[src/rtl/csr_req_arbiter_if.sv]
// Bundles the two requester ports, their response ports and the shared CSR bus.
// The slave modport is the arbiter's view; the master modport is the requester/bus side.
interface csr_req_arbiter_if #(
    parameter int ADDR_WIDTH = 32,
    parameter int REG_WIDTH  = 32
);
    logic                  req0_valid;
    logic                  req0_ready;
    logic [1:0]            req0_op;
    logic [2:0]            req0_funct3;
    logic [4:0]            req0_imm;
    logic [REG_WIDTH-1:0]  req0_rs1_val;
    logic [ADDR_WIDTH-1:0] req0_addr;
    logic                  rsp0_valid;
    logic [ADDR_WIDTH-1:0] rsp0_rdata;
    logic                  rsp0_err;

    logic                  req1_valid;
    logic                  req1_ready;
    logic [1:0]            req1_op;
    logic [2:0]            req1_funct3;
    logic [4:0]            req1_imm;
    logic [REG_WIDTH-1:0]  req1_rs1_val;
    logic [ADDR_WIDTH-1:0] req1_addr;
    logic                  rsp1_valid;
    logic [ADDR_WIDTH-1:0] rsp1_rdata;
    logic                  rsp1_err;

    logic [1:0]            bus_csr_op;
    logic [2:0]            bus_csr_funct3;
    logic [4:0]            bus_csr_imm;
    logic [REG_WIDTH-1:0]  bus_rs1_val;
    logic [ADDR_WIDTH-1:0] bus_csr_addr;
    logic                  bus_csr_valid;
    logic                  bus_csr_rrsp;
    logic [ADDR_WIDTH-1:0] bus_csr_rdata;
    logic                  bus_csr_rvalid;
    logic                  bus_csr_reg_rsp;
    logic                  busy;

    modport slave (
        input  req0_valid, req0_op, req0_funct3, req0_imm, req0_rs1_val, req0_addr,
        input  req1_valid, req1_op, req1_funct3, req1_imm, req1_rs1_val, req1_addr,
        input  bus_csr_rdata, bus_csr_rvalid, bus_csr_reg_rsp,
        output req0_ready, rsp0_valid, rsp0_rdata, rsp0_err,
        output req1_ready, rsp1_valid, rsp1_rdata, rsp1_err,
        output bus_csr_op, bus_csr_funct3, bus_csr_imm, bus_rs1_val, bus_csr_addr,
        output bus_csr_valid, bus_csr_rrsp, busy
    );

    modport master (
        output req0_valid, req0_op, req0_funct3, req0_imm, req0_rs1_val, req0_addr,
        output req1_valid, req1_op, req1_funct3, req1_imm, req1_rs1_val, req1_addr,
        output bus_csr_rdata, bus_csr_rvalid, bus_csr_reg_rsp,
        input  req0_ready, rsp0_valid, rsp0_rdata, rsp0_err,
        input  req1_ready, rsp1_valid, rsp1_rdata, rsp1_err,
        input  bus_csr_op, bus_csr_funct3, bus_csr_imm, bus_rs1_val, bus_csr_addr,
        input  bus_csr_valid, bus_csr_rrsp, busy
    );
endinterface

[src/rtl/csr_req_arbiter.sv]
// Round-robin arbiter sharing one CSR bus between core (req0) and debug (req1), one transaction in flight.
// Latency: accept->RESP is 1 cycle (illegal op), 2 (write / same-cycle read), up to TIMEOUT_CYCLES+2 (read); requesters held via ready while busy.
module csr_req_arbiter #(
    parameter int ADDR_WIDTH     = 32,
    parameter int REG_WIDTH      = 32,
    parameter int TIMEOUT_CYCLES = 16
) (
    input  logic                clk,
    input  logic                rst_n,
    csr_req_arbiter_if.slave    bus_if
);
    localparam int TW = $clog2(TIMEOUT_CYCLES + 1);
    localparam logic [TW-1:0] TIMER_LAST = TW'(TIMEOUT_CYCLES - 1);

    typedef enum logic [1:0] {
        S_IDLE,
        S_ISSUE,
        S_WAIT,
        S_RESP
    } state_t;

    state_t                r_state;
    logic                  r_last_grant;
    logic                  r_gnt;
    logic [1:0]            r_op;
    logic [2:0]            r_funct3;
    logic [4:0]            r_imm;
    logic [REG_WIDTH-1:0]  r_rs1;
    logic [ADDR_WIDTH-1:0] r_addr;
    logic [ADDR_WIDTH-1:0] r_rdata;
    logic                  r_err;
    logic [TW-1:0]         r_timer;

    logic                  w_take;
    logic                  w_win1;
    logic [1:0]            w_op;
    logic [2:0]            w_funct3;
    logic [4:0]            w_imm;
    logic [REG_WIDTH-1:0]  w_rs1;
    logic [ADDR_WIDTH-1:0] w_addr;
    logic                  w_bus_act;

    // On a tie the requester that did not win last time gets the bus.
    assign w_win1 = bus_if.req1_valid && (!bus_if.req0_valid || !r_last_grant);
    assign w_take = (r_state == S_IDLE) && (bus_if.req0_valid || bus_if.req1_valid);

    assign w_op     = w_win1 ? bus_if.req1_op      : bus_if.req0_op;
    assign w_funct3 = w_win1 ? bus_if.req1_funct3  : bus_if.req0_funct3;
    assign w_imm    = w_win1 ? bus_if.req1_imm     : bus_if.req0_imm;
    assign w_rs1    = w_win1 ? bus_if.req1_rs1_val : bus_if.req0_rs1_val;
    assign w_addr   = w_win1 ? bus_if.req1_addr    : bus_if.req0_addr;

    always_ff @(posedge clk or negedge rst_n) begin
        if (!rst_n) begin
            r_state      <= S_IDLE;
            r_last_grant <= 1'b1;
            r_gnt        <= 1'b0;
            r_op         <= '0;
            r_funct3     <= '0;
            r_imm        <= '0;
            r_rs1        <= '0;
            r_addr       <= '0;
            r_rdata      <= '0;
            r_err        <= 1'b0;
            r_timer      <= '0;
        end else begin
            case (r_state)
                S_IDLE: begin
                    if (w_take) begin
                        r_gnt        <= w_win1;
                        r_last_grant <= w_win1;
                        r_op         <= w_op;
                        r_funct3     <= w_funct3;
                        r_imm        <= w_imm;
                        r_rs1        <= w_rs1;
                        r_addr       <= w_addr;
                        r_timer      <= '0;
                        if (w_op == 2'b00) begin
                            r_err   <= 1'b1;
                            r_rdata <= '0;
                            r_state <= S_RESP;
                        end else begin
                            r_state <= S_ISSUE;
                        end
                    end
                end
                S_ISSUE: begin
                    if (r_op[1]) begin
                        if (bus_if.bus_csr_rvalid) begin
                            r_rdata <= bus_if.bus_csr_rdata;
                            r_err   <= bus_if.bus_csr_reg_rsp;
                            r_state <= S_RESP;
                        end else begin
                            r_timer <= '0;
                            r_state <= S_WAIT;
                        end
                    end else begin
                        r_rdata <= '0;
                        r_err   <= bus_if.bus_csr_reg_rsp;
                        r_state <= S_RESP;
                    end
                end
                S_WAIT: begin
                    // A late rvalid on the final timer cycle still completes the read.
                    if (bus_if.bus_csr_rvalid) begin
                        r_rdata <= bus_if.bus_csr_rdata;
                        r_err   <= bus_if.bus_csr_reg_rsp;
                        r_state <= S_RESP;
                    end else if (r_timer == TIMER_LAST) begin
                        r_rdata <= '0;
                        r_err   <= 1'b1;
                        r_state <= S_RESP;
                    end else begin
                        r_timer <= r_timer + TW'(1);
                    end
                end
                S_RESP: begin
                    r_state <= S_IDLE;
                end
                default: begin
                    r_state <= S_IDLE;
                end
            endcase
        end
    end

    assign w_bus_act = (r_state == S_ISSUE) || (r_state == S_WAIT);

    assign bus_if.req0_ready = w_take && !w_win1;
    assign bus_if.req1_ready = w_take &&  w_win1;

    assign bus_if.bus_csr_valid  = (r_state == S_ISSUE);
    assign bus_if.bus_csr_rrsp   = w_bus_act && r_op[1] && bus_if.bus_csr_rvalid;
    assign bus_if.bus_csr_op     = w_bus_act ? r_op     : '0;
    assign bus_if.bus_csr_funct3 = w_bus_act ? r_funct3 : '0;
    assign bus_if.bus_csr_imm    = w_bus_act ? r_imm    : '0;
    assign bus_if.bus_rs1_val    = w_bus_act ? r_rs1    : '0;
    assign bus_if.bus_csr_addr   = w_bus_act ? r_addr   : '0;

    assign bus_if.rsp0_valid = (r_state == S_RESP) && !r_gnt;
    assign bus_if.rsp1_valid = (r_state == S_RESP) &&  r_gnt;
    assign bus_if.rsp0_rdata = bus_if.rsp0_valid ? r_rdata : '0;
    assign bus_if.rsp1_rdata = bus_if.rsp1_valid ? r_rdata : '0;
    assign bus_if.rsp0_err   = bus_if.rsp0_valid && r_err;
    assign bus_if.rsp1_err   = bus_if.rsp1_valid && r_err;

    assign bus_if.busy = (r_state != S_IDLE);
endmodule
[src/flat_wrapper.sv]
// flat-port wrapper written by rule: the top's interface ports become plain ports
module csr_req_arbiter_flat 
#(
    parameter int ADDR_WIDTH     = 32,
    parameter int REG_WIDTH      = 32,
    parameter int TIMEOUT_CYCLES = 16
)
  (clk, rst_n, bus_if_req0_valid, bus_if_req0_op, bus_if_req0_funct3, bus_if_req0_imm, bus_if_req0_rs1_val, bus_if_req0_addr, bus_if_req1_valid, bus_if_req1_op, bus_if_req1_funct3, bus_if_req1_imm, bus_if_req1_rs1_val, bus_if_req1_addr, bus_if_bus_csr_rdata, bus_if_bus_csr_rvalid, bus_if_bus_csr_reg_rsp, bus_if_req0_ready, bus_if_rsp0_valid, bus_if_rsp0_rdata, bus_if_rsp0_err, bus_if_req1_ready, bus_if_rsp1_valid, bus_if_rsp1_rdata, bus_if_rsp1_err, bus_if_bus_csr_op, bus_if_bus_csr_funct3, bus_if_bus_csr_imm, bus_if_bus_rs1_val, bus_if_bus_csr_addr, bus_if_bus_csr_valid, bus_if_bus_csr_rrsp, bus_if_busy);
  csr_req_arbiter_if #(.ADDR_WIDTH(ADDR_WIDTH), .REG_WIDTH(REG_WIDTH)) bus_if_i ();
  input  logic clk;
  input  logic rst_n;
  input wire logic [$bits(bus_if_i.req0_valid)-1:0] bus_if_req0_valid;
  input wire logic [$bits(bus_if_i.req0_op)-1:0] bus_if_req0_op;
  input wire logic [$bits(bus_if_i.req0_funct3)-1:0] bus_if_req0_funct3;
  input wire logic [$bits(bus_if_i.req0_imm)-1:0] bus_if_req0_imm;
  input wire logic [$bits(bus_if_i.req0_rs1_val)-1:0] bus_if_req0_rs1_val;
  input wire logic [$bits(bus_if_i.req0_addr)-1:0] bus_if_req0_addr;
  input wire logic [$bits(bus_if_i.req1_valid)-1:0] bus_if_req1_valid;
  input wire logic [$bits(bus_if_i.req1_op)-1:0] bus_if_req1_op;
  input wire logic [$bits(bus_if_i.req1_funct3)-1:0] bus_if_req1_funct3;
  input wire logic [$bits(bus_if_i.req1_imm)-1:0] bus_if_req1_imm;
  input wire logic [$bits(bus_if_i.req1_rs1_val)-1:0] bus_if_req1_rs1_val;
  input wire logic [$bits(bus_if_i.req1_addr)-1:0] bus_if_req1_addr;
  input wire logic [$bits(bus_if_i.bus_csr_rdata)-1:0] bus_if_bus_csr_rdata;
  input wire logic [$bits(bus_if_i.bus_csr_rvalid)-1:0] bus_if_bus_csr_rvalid;
  input wire logic [$bits(bus_if_i.bus_csr_reg_rsp)-1:0] bus_if_bus_csr_reg_rsp;
  output wire logic [$bits(bus_if_i.req0_ready)-1:0] bus_if_req0_ready;
  output wire logic [$bits(bus_if_i.rsp0_valid)-1:0] bus_if_rsp0_valid;
  output wire logic [$bits(bus_if_i.rsp0_rdata)-1:0] bus_if_rsp0_rdata;
  output wire logic [$bits(bus_if_i.rsp0_err)-1:0] bus_if_rsp0_err;
  output wire logic [$bits(bus_if_i.req1_ready)-1:0] bus_if_req1_ready;
  output wire logic [$bits(bus_if_i.rsp1_valid)-1:0] bus_if_rsp1_valid;
  output wire logic [$bits(bus_if_i.rsp1_rdata)-1:0] bus_if_rsp1_rdata;
  output wire logic [$bits(bus_if_i.rsp1_err)-1:0] bus_if_rsp1_err;
  output wire logic [$bits(bus_if_i.bus_csr_op)-1:0] bus_if_bus_csr_op;
  output wire logic [$bits(bus_if_i.bus_csr_funct3)-1:0] bus_if_bus_csr_funct3;
  output wire logic [$bits(bus_if_i.bus_csr_imm)-1:0] bus_if_bus_csr_imm;
  output wire logic [$bits(bus_if_i.bus_rs1_val)-1:0] bus_if_bus_rs1_val;
  output wire logic [$bits(bus_if_i.bus_csr_addr)-1:0] bus_if_bus_csr_addr;
  output wire logic [$bits(bus_if_i.bus_csr_valid)-1:0] bus_if_bus_csr_valid;
  output wire logic [$bits(bus_if_i.bus_csr_rrsp)-1:0] bus_if_bus_csr_rrsp;
  output wire logic [$bits(bus_if_i.busy)-1:0] bus_if_busy;
  assign bus_if_i.req0_valid = bus_if_req0_valid;
  assign bus_if_i.req0_op = bus_if_req0_op;
  assign bus_if_i.req0_funct3 = bus_if_req0_funct3;
  assign bus_if_i.req0_imm = bus_if_req0_imm;
  assign bus_if_i.req0_rs1_val = bus_if_req0_rs1_val;
  assign bus_if_i.req0_addr = bus_if_req0_addr;
  assign bus_if_i.req1_valid = bus_if_req1_valid;
  assign bus_if_i.req1_op = bus_if_req1_op;
  assign bus_if_i.req1_funct3 = bus_if_req1_funct3;
  assign bus_if_i.req1_imm = bus_if_req1_imm;
  assign bus_if_i.req1_rs1_val = bus_if_req1_rs1_val;
  assign bus_if_i.req1_addr = bus_if_req1_addr;
  assign bus_if_i.bus_csr_rdata = bus_if_bus_csr_rdata;
  assign bus_if_i.bus_csr_rvalid = bus_if_bus_csr_rvalid;
  assign bus_if_i.bus_csr_reg_rsp = bus_if_bus_csr_reg_rsp;
  assign bus_if_req0_ready = bus_if_i.req0_ready;
  assign bus_if_rsp0_valid = bus_if_i.rsp0_valid;
  assign bus_if_rsp0_rdata = bus_if_i.rsp0_rdata;
  assign bus_if_rsp0_err = bus_if_i.rsp0_err;
  assign bus_if_req1_ready = bus_if_i.req1_ready;
  assign bus_if_rsp1_valid = bus_if_i.rsp1_valid;
  assign bus_if_rsp1_rdata = bus_if_i.rsp1_rdata;
  assign bus_if_rsp1_err = bus_if_i.rsp1_err;
  assign bus_if_bus_csr_op = bus_if_i.bus_csr_op;
  assign bus_if_bus_csr_funct3 = bus_if_i.bus_csr_funct3;
  assign bus_if_bus_csr_imm = bus_if_i.bus_csr_imm;
  assign bus_if_bus_rs1_val = bus_if_i.bus_rs1_val;
  assign bus_if_bus_csr_addr = bus_if_i.bus_csr_addr;
  assign bus_if_bus_csr_valid = bus_if_i.bus_csr_valid;
  assign bus_if_bus_csr_rrsp = bus_if_i.bus_csr_rrsp;
  assign bus_if_busy = bus_if_i.busy;
  csr_req_arbiter #(.ADDR_WIDTH(ADDR_WIDTH), .REG_WIDTH(REG_WIDTH), .TIMEOUT_CYCLES(TIMEOUT_CYCLES)) u_core (.clk(clk), .rst_n(rst_n), .bus_if(bus_if_i));
endmodule
[config.mk]
export PLATFORM = asap7
export DESIGN_NAME = csr_req_arbiter_flat
export DESIGN_NICKNAME = d
export VERILOG_FILES = /design/src/rtl/csr_req_arbiter_if.sv /design/src/rtl/csr_req_arbiter.sv /design/src/flat_wrapper.sv
export SDC_FILE = /design/constraint.sdc
export NUM_CORES = 1
export LEC_CHECK = 0
export BUFFER_PORTS_ARGS = -buffer_cell BUFx4_ASAP7_75t_R
export CAP_MARGIN = 15
export CORE_MARGIN = 1.2
export CORE_UTILIZATION = 30
export CORNER = TC
export CTS_BUF_LIST = BUFx16f_ASAP7_75t_R
export DETAILED_ROUTE_END_ITERATION = 12
export PLACE_DENSITY = 0.57
export SLEW_MARGIN = 30
export SYNTH_ARGS = -nofsm -noshare
export SYNTH_HDL_FRONTEND = slang
export SYNTH_SLANG_ARGS = --single-unit
[constraint.sdc]
# times in ps, capacitances in fF
create_clock -name clk -period 296 [get_ports clk]
set_clock_uncertainty 5 [all_clocks]
set_input_delay 14.8 -clock clk [delete_from_list [all_inputs] [get_ports clk]]
set_output_delay 14.8 -clock clk [all_outputs]
set_load 3 [all_outputs]
==> tab_implementation.tex, run 1 <==
\begin{tabular}{lr}
\hline
Metric & Value \\
\hline
\multicolumn{2}{l}{\textbf{Floorplanning}} \\
\quad Die height & 20.1 um \\
\quad Number of placement rows & 64 \\
\quad Area of the die & 403 um\^{}2 \\
\quad CORE AREA & 304 um\^{}2 \\
\quad Initial Util & 30.8\% \\
\quad Number of top-level design ports & 333 \\
\quad Width of the die & 20.1 um \\
\multicolumn{2}{l}{\textbf{Logic synthesis}} \\
\quad Post-synthesis sequential element count & 116 \\
\quad Count of yosys warnings during synthesis & 1 \\
\quad Distinct cell type count of the synthesized netlist & 26 \\
\quad Post-synth ARST share & 100\% \\
\quad Seq/Total Area, Yosys & 46.9\% \\
\quad Synth top area share & 46.9\% \\
\quad Top area cells in the synthesized netlist & DFFASRHQNx1 (47\%), NOR2x1 (14\%), AO222x2 (11\%) \\
\quad Cell type contributing the most total cell area after synthesis & DFFASRHQNx1 \\
\quad Post-synthesis cell count & 652 \\
\quad Leading register cell type out of synthesis & DFFASRHQNx1 \\
\quad Synthesized area per cell & 0.144 um\^{}2 \\
\quad Syn Std Cell Area & 93.8 um\^{}2 \\
\multicolumn{2}{l}{\textbf{Placed design}} \\
\quad \# port buffers & 332 \\
\quad Post-detailed-placement cell area & 135 um\^{}2 \\
\quad Number of placed instances with taps included & 1210 \\
\quad Sum of net half-perimeters after detailed placement & 2.23 mm \\
\quad Global placement routability congestion & 0.549 \\
\multicolumn{2}{l}{\textbf{Clock tree}} \\
\quad Clock transition at the registers of the reported paths & 11 ps \\
\quad Clock root buffer master & BUFx16f \\
\quad CTS tree & done \\
\quad Maximum buffer depth of the clock tree & 2 \\
\quad Clk Latency, worst-skew pair & 59 ps \\
\quad CTS Buf Count & 17 \\
\quad H-Tree Depth & 4 \\
\quad Clock sinks & 116 \\
\multicolumn{2}{l}{\textbf{Power and ir drop}} \\
\quad Switching part of the total power & 39.0\% \\
\quad Combinational share of power & 58.4\% \\
\quad Internal & 2510 uW \\
\quad Maximum vdd drop & 8490 uV \\
\quad Static Leakage & 0.168 uW \\
\quad Clock group share of total power & 16.5\% \\
\quad Power density relative to cell area & 23400 nW/um\^{}2 \\
\quad Sequential share of power & 25.1\% \\
\quad NetSw & 1600 uW \\
\multicolumn{2}{l}{\textbf{Run status}} \\
\quad Run status & complete, but fails checks \\
\quad Failing checks & setup timing \\
\multicolumn{2}{l}{\textbf{Setup path}} \\
\quad Highest cell delay on the worst timing path & 69 ps \\
\quad CP Class & flop to output pin \\
\quad Kind of launch point of the worst setup path & flop \\
\quad Data required time of the critical path & 276 ps \\
\quad CP max FO & 6 \\
\quad Critical Path AT & 291 ps \\
\quad Critical path endpoint category & output pin \\
\quad Most common cell on crit path & BUFx6f \\
\quad CP Cell Sequence & BUFx3 > OR3x2 > BUFx6f > NOR2x1 > BUFx6f \\
\quad Logic depth of the worst register-to-register path & 10 \\
\quad Minimum setup slack among reg-to-reg paths & -15 ps \\
\quad Worst r2r src & u\_core.r\_state[1] \\
\quad Buffers plus inverters on the worst setup path & 3 \\
\quad Reg2reg end & u\_core.r\_rdata[28] \\
\quad Critical-path cell with the highest stage delay & DFFASRHQNx1 \\
\quad Cell family contributing the most delay on the critical path & buffers and inverters \\
\multicolumn{2}{l}{\textbf{Global route}} \\
\quad All-layer global routing usage & 9.95\% \\
\quad Largest net degree at the start of global routing & 35 \\
\quad GR Overflow Total & 0 \\
\quad First-pass GRT wire length & 5.08 mm \\
\quad Vias in the first global route & 8996 \\
\multicolumn{2}{l}{\textbf{Timing}} \\
\quad Max Slew Vio Count & 0 \\
\quad Worst hold slack & 2.41 ps \\
\quad Slew HR & 50.9\% \\
\quad RSZ-0062 raised after global routing & true \\
\quad Number of hold violations in the final report & 0 \\
\quad Peak clock frequency supported by timing & 3220 MHz \\
\quad Crit path setup slack, layout & -14.8 ps \\
\quad Tmin final & 311 ps \\
\quad Setup Viol. Count Final & 236 \\
\quad Period utilisation layout & 105\% \\
\quad Slew @ Worst Pin & 157 ps \\
\quad Total negative setup slack & -1778 ps \\
\multicolumn{2}{l}{\textbf{Layout}} \\
\quad Storage element area & 44.0 um\^{}2 \\
\quad Net count of the finished layout & 1588 \\
\quad Non-filler instance count after layout & 1543 \\
\quad Total inserted antenna cells & 0 \\
\quad Finished Cell Area & 176 um\^{}2 \\
\quad Share of cells above drive strength 1 & 62.3\% \\
\quad Area of the multi-input gates & 42.3 um\^{}2 \\
\quad Utilization after layout & 57.8\% \\
\quad Count of filler cells inserted in the layout & 1496 \\
\quad Area Overhead vs Synth & 87.3\% \\
\multicolumn{2}{l}{\textbf{Min path}} \\
\quad Min-delay worst type & input port to flop \\
\quad Hold path cells & 4 \\
\quad Capture endpoint of the worst hold path & u\_core.r\_op[1] \\
\quad Hold Path Origin & bus\_if\_req1\_op[1] \\
\multicolumn{2}{l}{\textbf{Routing}} \\
\quad Final antenna-violating net count & 0 \\
\quad Total vias in the final route & 9589 \\
\quad Routed length per instance & 2.28 um \\
\quad Final WL & 3.51 mm \\
\quad First-pass DRT Iterations & 3 \\
\quad Vias per cell & 6.21 \\
\quad 1st-iter DRT viols & 145 \\
\quad Detailed-route DRC error count & 0 \\
\multicolumn{2}{l}{\textbf{Flow run}} \\
\quad Number of violations of the max-capacitance limit & 0 \\
\hline
\end{tabular}
## tightest hold or removal path, cell delays in order
cell and delay (ps):
BUFx4 22, INVx1 7, OA211x2 25, AOI21x1 8
## layer usage
| metal | vias up | wire length [um] | track usage [%] |
|---|---|---|---|
| M1 | 3597 | - | - |
| M2 | 5126 | 1300 | 22.2 |
| M3 | 731 | 1560 | 17.9 |
| M4 | 135 | 480 | 5.47 |
| M5 | 0 | 171 | 3.62 |
| M6 | 0 | 0 | 0 |
| M7 | - | 0 | 0 |
## cell usage after synthesis (7+ instances only)
cell type / n
AND2x2: 7
AND4x1: 28
AO21x1: 13
AO21x2: 29
AO222x2: 61
AOI21x1: 13
BUFx2: 41
DFFASRHQNx1: 116
INVx1: 119
NAND2x1: 15
NOR2x1: 145
OA211x2: 14
OA21x2: 8
OAI21x1: 8
OR3x1: 7
## cells by family (layout without fill, tap and decap cells)
| logic type | after synthesis | in the layout | synth area share (%) |
|---|---|---|---|
| AOI/OAI and AO/OA | 147 | 147 | 21.2 |
| DFF | 116 | 116 | 46.9 |
| and+or+nand+nor | 214 | 215 | 20.7 |
| buffers and inverters | 174 | 821 | 11.2 |
| other | 1 | 116 | 0.0466 |
## power groups by stage
stage / combinational [uW] / sequential [uW] / clock [uW]
2_1_floorplan: 1320 / 983 / 0
3_3_place_gp: 1840 / 1010 / 0
3_5_place_dp: 1850 / 1010 / 0
4_1_cts: 2120 / 1000 / 684
5_1_grt: 2500 / 1050 / 701
6_report: 2400 / 1030 / 679
## worst max path at each step
stage          slack [ps]  depth (start not counted)                endpoint               from
2_1_floorplan          16                          8            u_core.r_err  u_core.r_state[0]
3_3_place_gp            7                          6       u_core.r_rdata[3]  u_core.r_state[1]
3_5_place_dp            4                          6       u_core.r_rdata[2]  u_core.r_state[1]
4_1_cts               -14                          6  bus_if_bus_rs1_val[20]  u_core.r_state[1]
5_1_grt               -24                          6  bus_if_bus_rs1_val[20]  u_core.r_state[1]
6_report              -15                          5         bus_if_rsp1_err  u_core.r_state[1]
## metrics by stage
step                      worst slack [ps]  power, uW
final                                -14.8       4110
after global routing                 -23.6       4250
after CTS                            -13.7       3810
after detailed placement              3.51       2860
after global placement                7.16       2850
after floorplan                       16.0       2300
## layout make-up
type | instances | share of cell area [%]
clock inverters | 15 | 0.879
repair buffers | 670 | 39.0
well taps | 128 | 2.12
inverters | 119 | 2.99
flip-flops and latches | 116 | 25.0
tie cells | 116 | 2.89
multi-input cells | 362 | 24.0
clock buffers | 17 | 3.10
## sequential cells by signal, summed over array words and instances, names as in the netlist, 2 cells and up
name,cells
u_core.r_addr,32
u_core.r_funct3,3
u_core.r_imm,5
u_core.r_op,2
u_core.r_rdata,32
u_core.r_rs1,32
u_core.r_state,2
u_core.r_timer,5
## repair_timing
item,in CTS,in global routing
setup buffers,10,20
hold buffers,243,0
gates resized for setup,83,210
cloned,12,19
endpoints found under the hold margin,153,0
pin swaps,1,73
endpoints found under the setup margin,148,227
## cells in the final DEF, fill, tap and decap left out, drive strengths merged
cell type	n
AND2	8
AND3	2
AND4	32
AO21	42
AO211	1
AO222	61
AOI21	13
BUF	687
CKINVDC	1
DFFASRHQN	116
INV	133
NAND2	17
NOR2	145
OA21	8
OA211	14
OAI21	8
OR2	3
OR3	7
OR4	1
TIEHI	116
Power figures use the tool's default switching activity.
==> run 2, diff against run 1 <==
- CELL_PAD_IN_SITES_DETAIL_PLACEMENT: unset -> 0
- CELL_PAD_IN_SITES_GLOBAL_PLACEMENT: unset -> 1
- CORE_MARGIN: 1.2 -> 1
- PLACE_DENSITY: 0.57 -> 0.7
==> tab_implementation.tex, run 2 (synthesis results as in run 1) <==
\begin{tabular}{lr}
\hline
Metric & Value \\
\hline
\multicolumn{2}{l}{\textbf{Global route}} \\
\quad Largest net degree at the start of global routing & 56 (+60\%) \\
\quad First-pass GRT wire length & 4.90 mm (-3.5\%) \\
\quad Vias in the first global route & 9159 (+1.8\%) \\
\quad GR Overflow Total & 0 (unchanged) \\
\quad All-layer global routing usage & 10.1\% (+0.12 points) \\
\multicolumn{2}{l}{\textbf{Floorplanning}} \\
\quad CORE AREA & 310 um\^{}2 (+1.9\%) \\
\quad Die height & 19.7 um (-2.0\%) \\
\quad Number of top-level design ports & 333 (unchanged) \\
\quad Initial Util & 30.3\% (-0.57 points) \\
\quad Number of placement rows & 65 (+1.6\%) \\
\quad Width of the die & 19.7 um (-2.0\%) \\
\quad Area of the die & 387 um\^{}2 (-3.9\%) \\
\multicolumn{2}{l}{\textbf{Placed design}} \\
\quad Global placement routability congestion & 0.571 (+4.1\%) \\
\quad Sum of net half-perimeters after detailed placement & 2.12 mm (-4.8\%) \\
\quad \# port buffers & 332 (unchanged) \\
\quad DP Worst Slack & 7.40 ps (+3.89 ps) \\
\quad Post-detailed-placement cell area & 135 um\^{}2 (+0.11\%) \\
\quad Number of placed instances with taps included & 1211 (+0.083\%) \\
\multicolumn{2}{l}{\textbf{Clock tree}} \\
\quad Clock root buffer master & BUFx16f \\
\quad Clk Latency, worst-skew pair & 59 ps (about the same) \\
\quad CTS Buf Count & 17 (unchanged) \\
\quad Clock sinks & 116 (unchanged) \\
\quad H-Tree Depth & 4 (unchanged) \\
\quad Maximum buffer depth of the clock tree & 2 (unchanged) \\
\quad CTS tree & done \\
\quad Clock transition at the registers of the reported paths & 13 ps (+2 ps) \\
\multicolumn{2}{l}{\textbf{Layout}} \\
\quad Share of cells above drive strength 1 & 65.1\% (+2.8 points) \\
\quad Largest registers & u\_core.r\_addr: 32 flops, u\_core.r\_rdata: 32 flops, u\_core.r\_rs1: 32 flops \\
\quad Commonest non-fill, non-tap cells in the layout & BUFx2 (252), BUFx4 (199), INVx1 (117) \\
\quad Total inserted antenna cells & 0 (unchanged) \\
\quad Net count of the finished layout & 1576 (-0.76\%) \\
\quad Utilization after layout & 57.2\% (-0.57 points) \\
\quad Non-filler instance count after layout & 1533 (-0.65\%) \\
\quad Area Overhead vs Synth & 88.9\% \\
\quad Most common cell after layout, fill and taps aside & BUFx2 \\
\quad Finished Cell Area & 177 um\^{}2 (+0.87\%) \\
\multicolumn{2}{l}{\textbf{Flow run}} \\
\quad Number of violations of the max-capacitance limit & 0 (unchanged) \\
\multicolumn{2}{l}{\textbf{Setup path}} \\
\quad CP max FO & 12 (+6) \\
\quad Kind of launch point of the worst setup path & flop \\
\quad Reg2reg end & u\_core.r\_err \\
\quad Critical Path AT & 284 ps (-7 ps) \\
\quad Worst r2r src & u\_core.r\_state[0] \\
\quad Data required time of the critical path & 276 ps (about the same) \\
\quad Logic depth of the worst register-to-register path & 8 (-2) \\
\quad Minimum setup slack among reg-to-reg paths & -6 ps (+9 ps) \\
\quad Critical-path cell with the highest stage delay & DFFASRHQNx1 \\
\quad CP Class & flop to output pin \\
\quad Highest cell delay on the worst timing path & 65 ps (-4 ps) \\
\quad Critical path endpoint category & output pin \\
\quad CP Cell Sequence & BUFx3 > OR3x2 > BUFx12f > NOR2x1 > BUFx4 \\
\multicolumn{2}{l}{\textbf{Min path}} \\
\quad Capture endpoint of the worst hold path & u\_core.r\_addr[20] \\
\quad Hold path cells & 3 (-1) \\
\quad Min-delay worst type & input port to flop \\
\quad Hold Path Origin & bus\_if\_req0\_addr[20] \\
\multicolumn{2}{l}{\textbf{Timing}} \\
\quad Number of hold violations in the final report & 0 (unchanged) \\
\quad Peak clock frequency supported by timing & 3290 MHz (+2.3\%) \\
\quad Total negative setup slack & -340 ps (+1438 ps) \\
\quad Tmin final & 304 ps (-6.89 ps) \\
\quad Max Slew Vio Count & 0 (unchanged) \\
\quad Slew @ Worst Pin & 125 ps (-32.4 ps) \\
\quad RSZ-0062 raised after global routing & true \\
\quad Period utilisation layout & 103\% (-2.3 points) \\
\quad Slew HR & 61.0\% (+10 points) \\
\quad Setup Viol. Count Final & 120 (-49\%) \\
\quad Crit path setup slack, layout & -7.89 ps (+6.89 ps) \\
\multicolumn{2}{l}{\textbf{Power and ir drop}} \\
\quad Power density relative to cell area & 24500 nW/um\^{}2 (+4.6\%) \\
\quad Static Leakage & 0.167 uW (-0.39\%) \\
\quad Maximum vdd drop & 8960 uV (+5.5\%) \\
\multicolumn{2}{l}{\textbf{Routing}} \\
\quad Vias per cell & 6.19 (-0.36\%) \\
\quad First-pass DRT Iterations & 4 (+1) \\
\quad Total vias in the final route & 9493 (-1.0\%) \\
\quad Final antenna-violating net count & 0 (unchanged) \\
\quad 1st-iter DRT viols & 157 (+8.3\%) \\
\quad Final WL & 3.31 mm (-5.7\%) \\
\quad Detailed-route DRC error count & 0 (unchanged) \\
\quad Routed length per instance & 2.16 um (-5.1\%) \\
\multicolumn{2}{l}{\textbf{Run status}} \\
\quad Run status & complete, but fails checks \\
\quad Failing checks & setup timing \\
\hline
\end{tabular}
-- run 2: per-stage QoR --
step | hold slack (ps) | total power (uW)
finish | 1.74 | 4340
detailed placement | 26.6 | 2860
CTS | 0.00132 | 4060
global placement | 26.2 | 2850
global route | 0.128 | 4480
floorplan | -16.9 | 2300
-- run 2: area by class of cell --
class / instances / area, um^2
clock inverters: 15 / 1.15
fillers: 1454 / 133
repair buffers: 657 / 67.6
multi-input cells: 363 / 45.0
inverters: 119 / 5.28
flip-flops and latches: 116 / 44.0
tie cells: 116 / 5.07
clock buffers: 17 / 5.45
well taps: 130 / 3.79
-- run 2: what timing repair did --
item,4_1_cts,5_1_grt
setup endpoints to repair,145,191
hold endpoints to repair,134,0
pin swaps,7,27
setup buffers,8,8
hold buffers,252,0
gates resized for setup,233,167
gates cloned,16,6
-- run 2: metal layers --
layer / vias to the layer above / GRT usage [%] / wire, um
M1: 3574 / - / -
M2: 5091 / 21.4 / 1180
M3: 673 / 18.8 / 1510
M4: 155 / 6.36 / 489
M5: 0 / 3.24 / 139
M6: 0 / 0 / 0
M7: - / 0 / 0
-- run 2: worst max-delay path: cells and delay by family, from the launching register on --
| kind | cells | cell delay (ps) |
|---|---|---|
| AND/OR/NAND/NOR | 2 | 63 |
| buffers and inverters | 3 | 87 |
| flip-flops | 1 | 65 |
-- run 2: power breakdown --
group / switching, uW / internal [uW]
logic: 1200 / 1420
registers: 272 / 791
clock network: 248 / 411
-- run 2: worst max path at each step --
| stage | start | depth (start not counted) | end | slack (ps) |
|---|---|---|---|---|
| after floorplan | u_core.r_state[0] | 8 | u_core.r_err | 16 |
| after global placement | u_core.r_state[1] | 6 | bus_if_bus_csr_addr[0] | 9 |
| after detailed placement | u_core.r_state[1] | 6 | bus_if_bus_csr_addr[0] | 7 |
| after global routing | u_core.r_state[0] | 5 | bus_if_rsp1_rdata[0] | -17 |
| final | u_core.r_state[1] | 5 | bus_if_rsp0_rdata[15] | -8 |
| after CTS | u_core.r_state[1] | 6 | bus_if_bus_csr_addr[20] | -7 |
